`src/rtl/maxnet_weight_store.sv`:
```
// MaxNet weight/input store: holds the X vector and the SELF/EPS weight registers and
// streams weight rows (or the whole matrix) paired with X[col] over a valid/ready channel.
`timescale 1ns/1ps

module maxnet_weight_store #(
    parameter int             N         = 4,
    parameter int             W         = 5,
    parameter logic [W-1:0]   SELF_INIT = 5'b01000,
    parameter logic [W-1:0]   EPS_INIT  = 5'b11110,
    localparam int            AW        = (N > 1) ? $clog2(N) : 1
) (
    input  logic          clk,
    input  logic          rst_n,
    input  logic          x_wr_en,
    input  logic [AW-1:0] x_wr_addr,
    input  logic [W-1:0]  x_wr_data,
    input  logic          cfg_wr_en,
    input  logic          cfg_sel,
    input  logic [W-1:0]  cfg_wr_data,
    input  logic          rd_start,
    input  logic          rd_mode,
    input  logic [AW-1:0] rd_row,
    output logic          busy,
    output logic          rd_err,
    output logic          out_valid,
    input  logic          out_ready,
    output logic [W-1:0]  out_w,
    output logic [W-1:0]  out_x,
    output logic [AW-1:0] out_row,
    output logic [AW-1:0] out_col,
    output logic          out_last
);

    // state  | meaning
    // IDLE   | no stream, waiting for an acceptable rd_start
    // STREAM | beats being presented; left when the out_last beat is accepted
    typedef enum logic {S_IDLE, S_STREAM} state_t;

    localparam logic [AW:0]   NUM  = (AW+1)'(N);
    localparam logic [AW-1:0] LAST = AW'(N-1);
    localparam logic [AW-1:0] ONE  = AW'(1);

    state_t        state, nxt_state;
    logic [W-1:0]  x_mem [N];
    logic [W-1:0]  self_reg, eps_reg, self_sh, eps_sh;
    logic          mode_q;

    logic          row_oob, start_ok, start_bad, accept;
    logic          ld, ld_cfg, ld_mode;
    logic [AW-1:0] ld_row, ld_col;
    logic          nxt_valid, nxt_last, nxt_err;
    logic [W-1:0]  nxt_w, nxt_x;
    logic [AW-1:0] nxt_row, nxt_col;

    assign busy      = (state == S_STREAM);
    assign accept    = out_valid & out_ready;
    assign row_oob   = !rd_mode && ({1'b0, rd_row} >= NUM);
    assign start_ok  = (state == S_IDLE) && rd_start && !row_oob;
    assign start_bad = (state == S_IDLE) && rd_start && row_oob;

    always_ff @(posedge clk or negedge rst_n) begin
        if (!rst_n) state <= S_IDLE;
        else        state <= nxt_state;
    end

    always_comb begin
        nxt_state = state;
        ld        = 1'b0;
        ld_cfg    = 1'b0;
        ld_mode   = mode_q;
        ld_row    = out_row;
        ld_col    = out_col;
        nxt_valid = out_valid;
        nxt_last  = out_last;
        nxt_w     = out_w;
        nxt_x     = out_x;
        nxt_row   = out_row;
        nxt_col   = out_col;
        nxt_err   = start_bad;

        case (state)
            S_IDLE: begin
                if (start_ok) begin
                    nxt_state = S_STREAM;
                    ld        = 1'b1;
                    ld_cfg    = 1'b1;
                    ld_mode   = rd_mode;
                    ld_row    = rd_mode ? '0 : rd_row;
                    ld_col    = '0;
                end
            end
            S_STREAM: begin
                if (accept) begin
                    if (out_last) begin
                        nxt_state = S_IDLE;
                        nxt_valid = 1'b0;
                        nxt_last  = 1'b0;
                    end else begin
                        ld = 1'b1;
                        if (out_col == LAST) begin
                            ld_col = '0;
                            ld_row = out_row + ONE;
                        end else begin
                            ld_col = out_col + ONE;
                        end
                    end
                end
            end
            default: nxt_state = S_IDLE;
        endcase

        // First beat reads the live registers, which are being snapshotted on the same edge.
        if (ld) begin
            nxt_valid = 1'b1;
            nxt_row   = ld_row;
            nxt_col   = ld_col;
            nxt_x     = x_mem[ld_col];
            if (ld_row == ld_col) nxt_w = ld_cfg ? self_reg : self_sh;
            else                  nxt_w = ld_cfg ? eps_reg  : eps_sh;
            nxt_last  = ld_mode ? ((ld_row == LAST) && (ld_col == LAST)) : (ld_col == LAST);
        end
    end

    always_ff @(posedge clk or negedge rst_n) begin
        if (!rst_n) begin
            for (int i = 0; i < N; i++) x_mem[i] <= '0;
            self_reg  <= SELF_INIT;
            eps_reg   <= EPS_INIT;
            self_sh   <= SELF_INIT;
            eps_sh    <= EPS_INIT;
            mode_q    <= 1'b0;
            rd_err    <= 1'b0;
            out_valid <= 1'b0;
            out_last  <= 1'b0;
            out_w     <= '0;
            out_x     <= '0;
            out_row   <= '0;
            out_col   <= '0;
        end else begin
            if (x_wr_en && ({1'b0, x_wr_addr} < NUM)) x_mem[x_wr_addr] <= x_wr_data;
            if (cfg_wr_en) begin
                if (cfg_sel) self_reg <= cfg_wr_data;
                else         eps_reg  <= cfg_wr_data;
            end
            if (start_ok) begin
                self_sh <= self_reg;
                eps_sh  <= eps_reg;
                mode_q  <= rd_mode;
            end
            rd_err    <= nxt_err;
            out_valid <= nxt_valid;
            out_last  <= nxt_last;
            out_w     <= nxt_w;
            out_x     <= nxt_x;
            out_row   <= nxt_row;
            out_col   <= nxt_col;
        end
    end

endmodule
```
`config.mk`:
```
export PLATFORM = asap7
export DESIGN_NAME = maxnet_weight_store
export DESIGN_NICKNAME = d
export VERILOG_FILES = /design/src/rtl/maxnet_weight_store.sv
export SDC_FILE = /design/constraint.sdc
export NUM_CORES = 1
export LEC_CHECK = 0
export ABC_AREA = 1
export BUFFER_PORTS_ARGS = -buffer_cell BUFx2_ASAP7_75t_R
export CAP_MARGIN = 5
export CELL_PAD_IN_SITES_DETAIL_PLACEMENT = 0
export CELL_PAD_IN_SITES_GLOBAL_PLACEMENT = 2
export CORE_ASPECT_RATIO = 0.6
export CORE_MARGIN = 2.5
export CORE_UTILIZATION = 35
export CORNER = BC
export DETAILED_ROUTE_END_ITERATION = 16
export PLACE_DENSITY_LB_ADDON = 0.05
export SETUP_SLACK_MARGIN = 30.0
export SYNTH_ARGS = -nofsm -noshare
export SYNTH_HDL_FRONTEND = slang
export SYNTH_SLANG_ARGS = --single-unit
```
`constraint.sdc`:
```
# times in ps, capacitances in fF
create_clock -name clk -period 445 [get_ports clk]
set_input_delay 0 -clock clk [delete_from_list [all_inputs] [get_ports clk]]
set_output_delay 0 -clock clk [all_outputs]
set_load 2 [all_outputs]
```
==> flow_metrics.tcl, run 1 <==
set metrics [dict create \
    portBuffers 38 \
    setup_violations 0 \
    r2r_setup_slack_ps 129 \
    critPathLaunchType "register" \
    ys_seq_area_share_pct 49.5 \
    required_ps 477 \
    grt_pass1_wl_um 1630 \
    cts_buffers 9 \
    row_count 31 \
    dieArea_sq_um 268 \
    htreeDepth 3 \
    finClkSkew_ps 2.53 \
    cts-root-buf "BUFx4" \
    syn_to_final_growth_pct 28.2 \
    clkSlewWorstSetupHoldPaths_ps 15 \
    grt_pass1_vias 3072 \
    grt_max_degree 28 \
    globalRouteTotalUtil_pct 4.74 \
    largest_reg_flops 20 \
    viasPerCell 6.07 \
    maxSlewHeadroom_pct 54.5 \
    cts_tree "built" \
    grt.overflow.total 0 \
    yosysTopAreaCellShare_pct 49.5 \
    ioPinCount 40 \
    postRouteAntennaNets 0 \
    regMostFlops "x_mem" \
    die_h_um 13.7 \
    design_area_sq_um 56.9 \
    syn_area_sq_um 44.4 \
    n_antenna_cell 0 \
    start_util_pct 36.7 \
    place_congestion 0.537 \
    end_kind "register" \
    ys_async_sr_fraction_pct 100 \
    hold_viol_final 0 \
    min_period_over_period_pct 70.9 \
    wl_per_cell_um 1.93 \
    min_path_type "input pin to register" \
    dp.cells 448 \
    drc_errors 0 \
    clk_path_buf_depth 2 \
    yosysTopAreaCell "DFFASRHQNx1" \
    dpl.hpwl_um 756 \
    core-area_sq_um 121 \
    fin_crit_ps 316 \
    critPathMaxFanout 18 \
    clk_latency_ps 46 \
    ys_warn_count 1 \
    drt_iter0_markers 57 \
    max_slew.worst_pin.slew_ps 146 \
    static-leakage-power_nw 27.2 \
    vias 3198 \
    outcome "finished clean" \
    total_power_mw 0.953 \
    worstPathArrival_ps 348 \
    setup_tns_ps 0 \
    clock_sinks 58 \
    maxCapViolations 0 \
    drtPass1Iterations 3 \
    synth_seq_cells 58 \
    cts_setup_buffers 0 \
    slew_viol_final 0 \
    stdcell_count 527 \
    vdd_ir_drop_max_mv 4.22 \
    drt-total-wl_um 1020 \
    synth_cell_types 27 \
    max_freq_mhz 3170 \
    dpl-instance-area_sq_um 50.5 \
    p_per_area_mw_per_mm2 16700 \
    finalNetCount 482 \
    synthFlopType "DFFASRHQNx1" \
    syn_avg_cell_area_sq_um 0.147 \
    synthCells 302 \
    rsz0062_at_grt "false" \
    dieWidth_um 19.5 \
    layout-drive-gt1-share_pct 31.4 \
    critPathKind "register to register" \
    yosys-top-cells-area "DFFASRHQNx1 49%, NOR2x1 9.5%, AO21x1 7.9%" \
]
==> Yosys cell counts (2+ instances only) <==
library cell / count
DFFASRHQNx1: 58
NOR2x1: 48
AO21x1: 40
INVx1: 31
AOI21x1: 30
NAND2x1: 20
AND3x1: 15
BUFx2: 12
OA21x2: 11
OAI21x1: 8
NAND3x1: 7
AND2x2: 4
INVx2: 2
NAND2x2: 2
NOR2x2: 2
==> power breakdown <==
part / switching [mW] / total, mW / internal, mW
clock network: 0.0762 / 0.166 / 0.0900
registers: 0.0542 / 0.322 / 0.268
logic: 0.279 / 0.465 / 0.186
total: 0.409 / 0.953 / 0.544
==> cell usage in the layout (no fill, tap or decap), drive strengths merged <==
| cell type | instances |
|---|---|
| NAND3 | 8 |
| AO22 | 1 |
| INV | 38 |
| OA21 | 11 |
| AO21 | 40 |
| TIEHI | 58 |
| TIELO | 1 |
| NOR3 | 1 |
| BUF | 116 |
| AND2 | 5 |
| OAI21 | 8 |
| AND4 | 1 |
| AOI21 | 30 |
| DFFASRHQN | 58 |
| AND3 | 15 |
| NAND2 | 22 |
| XOR2 | 1 |
| XNOR2 | 1 |
| NOR2 | 50 |
==> logic make-up after synthesis <==
logic type / share of synthesized area (%)
xor+xnor: 0.722
simple gates: 22.5
buf+inv: 6.37
compound gates: 20.7
other cells: 0.197
flops: 49.5
==> worst paths after layout <==
| check | depth (start not counted) | from | to |
|---|---|---|---|
| max | 8 | busy | out_x[2] |
| min | 5 | rd_mode | mode_q |
| max reg2reg | 8 | busy | out_x[2] |
| min reg2reg | 1 | eps_sh[4] | eps_sh[4] |
| max in group asynchronous | 5 | rst_n | eps_reg[4] |
| min in group asynchronous | 5 | rst_n | eps_sh[3] |
==> layout make-up <==
class,instances,area [sq um]
Timing Repair Buffer,103,7.54
Clock inverter,3,0.248
Tap cell,62,1.81
Multi-Input combinational cell,194,19.5
Tie cell,59,2.58
Clock buffer,13,1.57
Sequential cell,58,22.0
Fill cell,659,64.2
Inverter,35,1.69
==> timing repair <==
item,in CTS,in global routing
resized for setup,0,0
hold endpoints to repair,76,0
hold buffers,63,0
setup endpoints to repair,0,0
==> metrics by stage <==
stage / utilization, % / hold slack [ps] / setup slack (ps)
finish: 47.0 / 3.51 / 129
global route: 47.0 / 2.93 / 115
CTS: 47.0 / 1.42 / 126
detailed placement: 41.7 / 16.5 / 130
global placement: 41.7 / 16.3 / 137
floorplan: - / -25.8 / 229
==> worst max-delay path, cell delays in order (launching register included) <==
cell,delay (ps)
DFFASRHQNx1,103
AND2x4,27
INVx1,37
NAND2x1,51
INVx2,26
NOR2x1,17
OA21x2,19
AOI21x1,8
NAND2x1,10
==> routing by layer <==
metal	wire, um	GRT usage [%]	up-vias
M5	31	1.39	0
M1	-	-	1232
M3	406	7.63	118
M6	0	0	0
M7	0	0	-
M4	91	2.39	27
M2	487	11.9	1821
Power figures use the tool's default switching activity.
==> run 2, diff against run 1 <==
==> constraint.sdc (replaced) <==
# times in ps, capacitances in fF
create_clock -name clk -period 258 [get_ports clk]
set_input_delay 0 -clock clk [delete_from_list [all_inputs] [get_ports clk]]
set_output_delay 0 -clock clk [all_outputs]
set_load 2 [all_outputs]
==> run 2 against run 1 <==
  * Non-clock buffer count is 6 higher
  * Power is 79% higher
  * Die area stayed put
  * Clock skew hardly changed
  * Setup slack worse by 91 ps
  * Critical path depth is 2 higher
  * Register-to-register slack worse by 91 ps
  * Count of clock-buffer cells in the layout is 2 higher
  * Via count is 1.2% higher
  * Maximum frequency is 44% higher
  * First-iteration DRC count is 26% higher
  * Largest cell class unchanged
==> flow_metrics.tcl, run 2 (same netlist as run 1, synthesis figures left out) <==
set metrics [dict create \
    final_common_cell "BUFx2" \
    outcome "finished clean" \
    dieArea_sq_um 268 \
    utilization_pct 47.8 \
    drtPass1Iterations 6 \
    critPathMaxFanout 15 \
    layout-drive-gt1-share_pct 32.9 \
    htreeDepth 3 \
    start_util_pct 36.7 \
    syn_to_final_growth_pct 30.3 \
    n_antenna_cell 0 \
    portBuffers 38 \
    critPathLaunchType "register" \
    drc_errors 0 \
    maxCapViolations 0 \
    worstPathArrival_ps 250 \
    p_per_area_mw_per_mm2 29400 \
    clk_path_buf_depth 2 \
    cp-startpoint "busy" \
    end_kind "register" \
    required_ps 289 \
    cp_cell_sequence "BUFx3 > BUFx3 > NOR2x2 > NAND2x2 > OAI21x1 > BUFx6f > INVx1 > AO21x1 > AO21x1 > NAND2x1" \
    finalNetCount 488 \
    viasPerCell 6.07 \
    max_freq_mhz 4560 \
    clock_sinks 58 \
    holdWs_ps 0.871 \
    row_count 31 \
    setup_violations 0 \
    clk_latency_ps 45 \
    place_congestion 0.529 \
    max_slew.worst_pin.slew_ps 76.6 \
    regMostFlops "x_mem" \
    slew_viol_final 0 \
    min_period_over_period_pct 84.9 \
    vias 3236 \
    cp_slowest_cell "DFFASRHQNx1" \
    drt-total-wl_um 1000 \
    finalWorstSetupSlack_ps 38.9 \
    n_fill_cell 673 \
    setup_tns_ps 0 \
    fin_crit_ps 219 \
    largest_reg_flops 20 \
    r2r-start "busy" \
    cts_tree "built" \
    hold_viol_final 0 \
    maxSlewHeadroom_pct 76.1 \
    ioPinCount 40 \
    critPathMaxStageDelay_ps 46 \
    globalRouteTotalUtil_pct 4.64 \
    core-area_sq_um 121 \
    cts-root-buf "BUFx4" \
    drt_iter0_markers 72 \
    min_path_type "input pin to async pin" \
    post-place-ws_ps 20.1 \
    dieWidth_um 19.5 \
    grt_pass1_vias 2905 \
    rsz0062_at_grt "false" \
    grt_max_degree 21 \
    critPathKind "register to register" \
    vdd_ir_drop_max_mv 6.42 \
    dpl.hpwl_um 747 \
    cts_buffers 9 \
    grt.overflow.total 0 \
    die_h_um 13.7 \
    grt_pass1_wl_um 1580 \
    mostFrequentLayoutCells "99 x BUFx2, 58 x DFFASRHQNx1, 58 x TIEHIx1, 48 x NOR2x1, 40 x AO21x1" \
    postRouteAntennaNets 0 \
    static-leakage-power_nw 28.3 \
    finClkSkew_ps 2.51 \
    wl_per_cell_um 1.88 \
    clkSlewWorstSetupHoldPaths_ps 15 \
]
[run 2: stage by stage]
stage | total power, mW | area, sq um | instances
global placement | 1.35 | 51.1 | 452
detailed placement | 1.36 | 51.1 | 452
floorplan | 1.20 | 46.9 | 359
CTS | 1.67 | 57.3 | 529
finish | 1.70 | 57.9 | 533
global route | 1.78 | 57.9 | 533
[run 2: worst paths after layout]
kind / end / slack [ps] / cells past startpoint
max reg2reg: out_x[3] / 39 / 10
min reg2reg: eps_sh[3] / 39 / 1
min in group clk: x_mem[16] / 2 / 3
max: out_x[3] / 39 / 10
max in group asynchronous: eps_sh[4] / 200 / 5
min: out_x[1] / 0.9 / 5
[run 2: cell type report]
cell class              instances  area, sq um  share of cell area (%)
clock buffers                  15         1.72                    2.97
flip-flops and latches         58         22.0                    38.0
multi-input cells             194         19.7                    34.0
tie cells                      59         2.58                    4.46
inverters                      35         1.69                    2.92
well taps                      62         1.81                    3.12
repair buffers                109         8.31                    14.4
clock inverters                 1       0.0729                   0.126
[run 2: repair_timing]
item | CTS | global route
gates resized for setup | 0 | 3
endpoints found under the hold margin | 58 | 0
endpoints found under the setup margin | 10 | 8
hold buffers | 58 | 0
setup buffers | 3 | 4
pin swaps | 0 | 6
[run 2: critical path, delay by kind of cell, from the launching register on]
kind,cells,cell delay (ps)
AND/OR/NAND/NOR,3,31
flip-flops,1,46
buffers and inverters,4,75
AO/OA/AOI/OAI,3,50
[run 2: metal layers]
layer  up-vias  GRT usage [%]  wire length (um)
M2        1809           12.5               491
M5           2           1.17                29
M4          28           2.14                91
M3         153           7.07               389
M6           0              0                 0
M7           -              0                 0
M1        1244              -                 -
[run 2: where the power goes]
| group | switching, mW | leakage [nW] | internal (mW) |
|---|---|---|---|
| clock network | 0.121 | 1.40 | 0.160 |
| logic | 0.515 | 20.0 | 0.370 |
| registers | 0.0757 | 6.91 | 0.462 |
==> run 3, diff against run 2 <==
--- a/config.mk
+++ b/config.mk
@@ -5,7 +5,7 @@
 export SDC_FILE = /design/constraint.sdc
 export NUM_CORES = 1
 export LEC_CHECK = 0
-export ABC_AREA = 1
+export ABC_AREA = 0
 export BUFFER_PORTS_ARGS = -buffer_cell BUFx2_ASAP7_75t_R
 export CAP_MARGIN = 5
 export CELL_PAD_IN_SITES_DETAIL_PLACEMENT = 0
==> constraint.sdc (replaced) <==
# times in ps, capacitances in fF
create_clock -name clk -period 180 [get_ports clk]
set_input_delay 0 -clock clk [delete_from_list [all_inputs] [get_ports clk]]
set_output_delay 0 -clock clk [all_outputs]
set_load 2 [all_outputs]
==> run 3 against run 2 <==
  * The flow now finishes with violations (negative setup slack)
  * Area after synthesis is 5.1% lower
  * Count of clock-buffer cells in the layout shrank 2
  * Clock power increased by 28%
  * First-iteration DRC count fell by 13%
  * Sequential cell count unchanged
  * Sequential share of layout area down 0.89 points
  * Critical endpoint is now out_w[0]
==> flow_metrics.tcl, run 3 <==
set metrics [dict create \
    outcome "complete, but fails checks" \
    violations "negative setup slack" \
    critPathMaxFanout 10 \
    critPathKind "register to register" \
    core-area_sq_um 114 \
    mostFrequentLayoutCells "97 x BUFx2, 58 x DFFASRHQNx1, 58 x TIEHIx1, 32 x AO21x1, 30 x INVx1" \
    start_util_pct 36.9 \
    ioPinCount 40 \
    slew_viol_final 0 \
    finalWorstSetupSlack_ps -46.5 \
    fin_crit_ps 227 \
    clk_latency_ps 46 \
    maxCapViolations 0 \
    cts_tree "built" \
    pwr-share-comb_pct 50.3 \
    synthFlopType "DFFASRHQNx1" \
    row_count 30 \
    syn_to_final_growth_pct 40.6 \
    dieArea_sq_um 259 \
    stdcell_count 541 \
    dpl.hpwl_um 709 \
    yosys.cell_count.top_type "DFFASRHQNx1" \
    max_freq_mhz 4410 \
    drc_errors 0 \
    synth_seq_cells 58 \
    post-place-ws_ps -48.8 \
    grt_pass1_wl_um 1540 \
    portBuffers 38 \
    yosys-top-cells-area "DFFASRHQNx1 52%, AO21x1 6.6%, AND3x1 4.6%" \
    yosysTopAreaCellShare_pct 52.2 \
    ys_async_sr_fraction_pct 100 \
    regMostFlops "x_mem" \
    ys_top_cells_by_count "58 x DFFASRHQNx1, 33 x INVx1, 32 x AO21x1" \
    switching_power_mw 0.763 \
    rsz0062_at_grt "true" \
    layout-drive-gt1-share_pct 42.4 \
    drt_iter0_markers 63 \
    vdd_ir_drop_max_mv 9.17 \
    p_seq_share_pct 33.3 \
    dp.cells 456 \
    syn_avg_cell_area_sq_um 0.150 \
    finalNetCount 499 \
    wl_per_cell_um 1.82 \
    clkSlewWorstSetupHoldPaths_ps 15 \
    grt.overflow.total 0 \
    required_ps 212 \
    use_m2_pct 12.0 \
    globalRouteTotalUtil_pct 4.73 \
    worstPathArrival_ps 258 \
    grt_max_degree 21 \
    vias 3293 \
    hold_viol_final 0 \
    p_per_area_mw_per_mm2 36700 \
    drt-total-wl_um 986 \
    synthCells 281 \
    critPathLaunchType "register" \
    ys_warn_count 1 \
    grtUsagem4_pct 2.66 \
    final_common_cell "BUFx2" \
    dieWidth_um 19.2 \
    cts_buffers 9 \
    yosysTopAreaCell "DFFASRHQNx1" \
    finClkSkew_ps 2.94 \
    clk_path_buf_depth 2 \
    setup_violations 12 \
    ys_seq_area_share_pct 52.2 \
    synth_cell_types 32 \
    drtPass1Iterations 3 \
    htreeDepth 3 \
    clkPwrFrac_pct 16.4 \
    dpl-instance-area_sq_um 51.2 \
    min_path_type "input pin to register" \
    die_h_um 13.5 \
    design_area_sq_um 59.3 \
    maxSlewHeadroom_pct 76.2 \
    grtUsagem3_pct 7.27 \
    postRouteAntennaNets 0 \
    total_power_mw 2.18 \
    cts-root-buf "BUFx4" \
    end_kind "register" \
    viasPerCell 6.09 \
    syn_area_sq_um 42.2 \
    place_congestion 0.524 \
    static-leakage-power_nw 30.9 \
    clock_sinks 58 \
    p_int_mw 1.41 \
    largest_reg_flops 20 \
    swShare_pct 35.0 \
    top_usage_layer "M2" \
    n_antenna_cell 0 \
    min_period_over_period_pct 126 \
    grt_pass1_vias 2953 \
    max_slew.worst_pin.slew_ps 76.2 \
]
-- run 3: cell types whose count changed after synthesis, moves of 4 or more --
| cell | previous run | this run |
|---|---|---|
| OAI21x1 | 8 | 4 |
| AO21x1 | 40 | 32 |
| AND3x1 | 15 | 22 |
| OR3x1 | 0 | 6 |
| AND2x2 | 4 | 9 |
| AND4x1 | 1 | 5 |
| NOR2x1 | 48 | 22 |
| AOI211x1 | 0 | 10 |
| NAND3x1 | 7 | 0 |
| AOI21x1 | 30 | 8 |
| OR3x2 | 0 | 5 |
| OA21x2 | 11 | 16 |
-- run 3: worst paths after layout --
path	start	slack [ps]	endpoint	cells after the start
worst max-delay path	out_last	-47	out_w[0]	9
worst min-delay path	cfg_wr_en	3	eps_reg[1]	5
worst max register to register	out_last	-47	out_w[0]	9
worst min register to register	self_sh[1]	38	self_sh[1]	1
max in group asynchronous	rst_n	120	eps_reg[2]	6
min in group asynchronous	rst_n	4	out_col[1]	5
-- run 3: cells by family (layout without fill, tap and decap cells) --
logic type / Yosys count / count (layout) / share of synthesized area (%)
buffers and inverters: 50 / 191 / 6.61
other: 2 / 59 / 0.208
flip-flops: 58 / 58 / 52.2
AO/OA/AOI/OAI: 77 / 77 / 20.4
AND/OR/NAND/NOR: 91 / 92 / 19.5
XOR/XNOR: 3 / 4 / 1.18
-- run 3: repair_timing --
| item | in CTS | in global routing |
|---|---|---|
| hold endpoints to repair | 93 | 0 |
| gates resized for setup | 22 | 14 |
| hold buffers | 58 | 0 |
| endpoints found under the setup margin | 22 | 27 |
| gates cloned | 3 | 1 |
| setup buffers | 6 | 2 |
| pin swaps | 8 | 3 |
-- run 3: layer usage --
metal | vias to the layer above | wire, um
M1 | 1277 | -
M2 | 1830 | 450
M3 | 154 | 389
M4 | 32 | 108
M5 | 0 | 37
M6 | 0 | 0
M7 | - | 0
-- run 3: power groups by stage --
stage / registers, mW / logic [mW] / clock network, mW
floorplan: 0.731 / 0.627 / 0
global placement: 0.737 / 0.915 / 0
detailed placement: 0.736 / 0.915 / 0
CTS: 0.726 / 1.04 / 0.364
global route: 0.732 / 1.15 / 0.379
finish: 0.725 / 1.10 / 0.357
-- run 3: metrics by stage --
step | utilization [%] | hold WS, ps | TNS (ps)
floorplan | - | -25.8 | -454
global placement | 44.8 | 5.68 | -403
detailed placement | 44.8 | 5.77 | -416
finish | 51.9 | 2.58 | -448
CTS | 51.3 | 0.564 | -450
global route | 51.9 | 0.633 | -506
-- run 3: area by class of cell --
cell class | count | area [sq um]
clock buffer | 13 | 1.37
tap | 60 | 1.75
multi-input combinational | 173 | 17.7
inverter | 36 | 1.75
sequential | 58 | 22.0
clock inverter | 2 | 0.146
fill | 654 | 54.9
tie | 59 | 2.58
timing repair buffer | 140 | 11.9
-- run 3: critical path, stage by stage (launching register included) --
cell	delay, ps
DFFASRHQNx1	51
INVx4	7
OR5x1	36
BUFx3	17
NOR2x1	6
AO221x2	24
XNOR2x1	17
BUFx6f	17
AND4x1	23
OR3x2	12
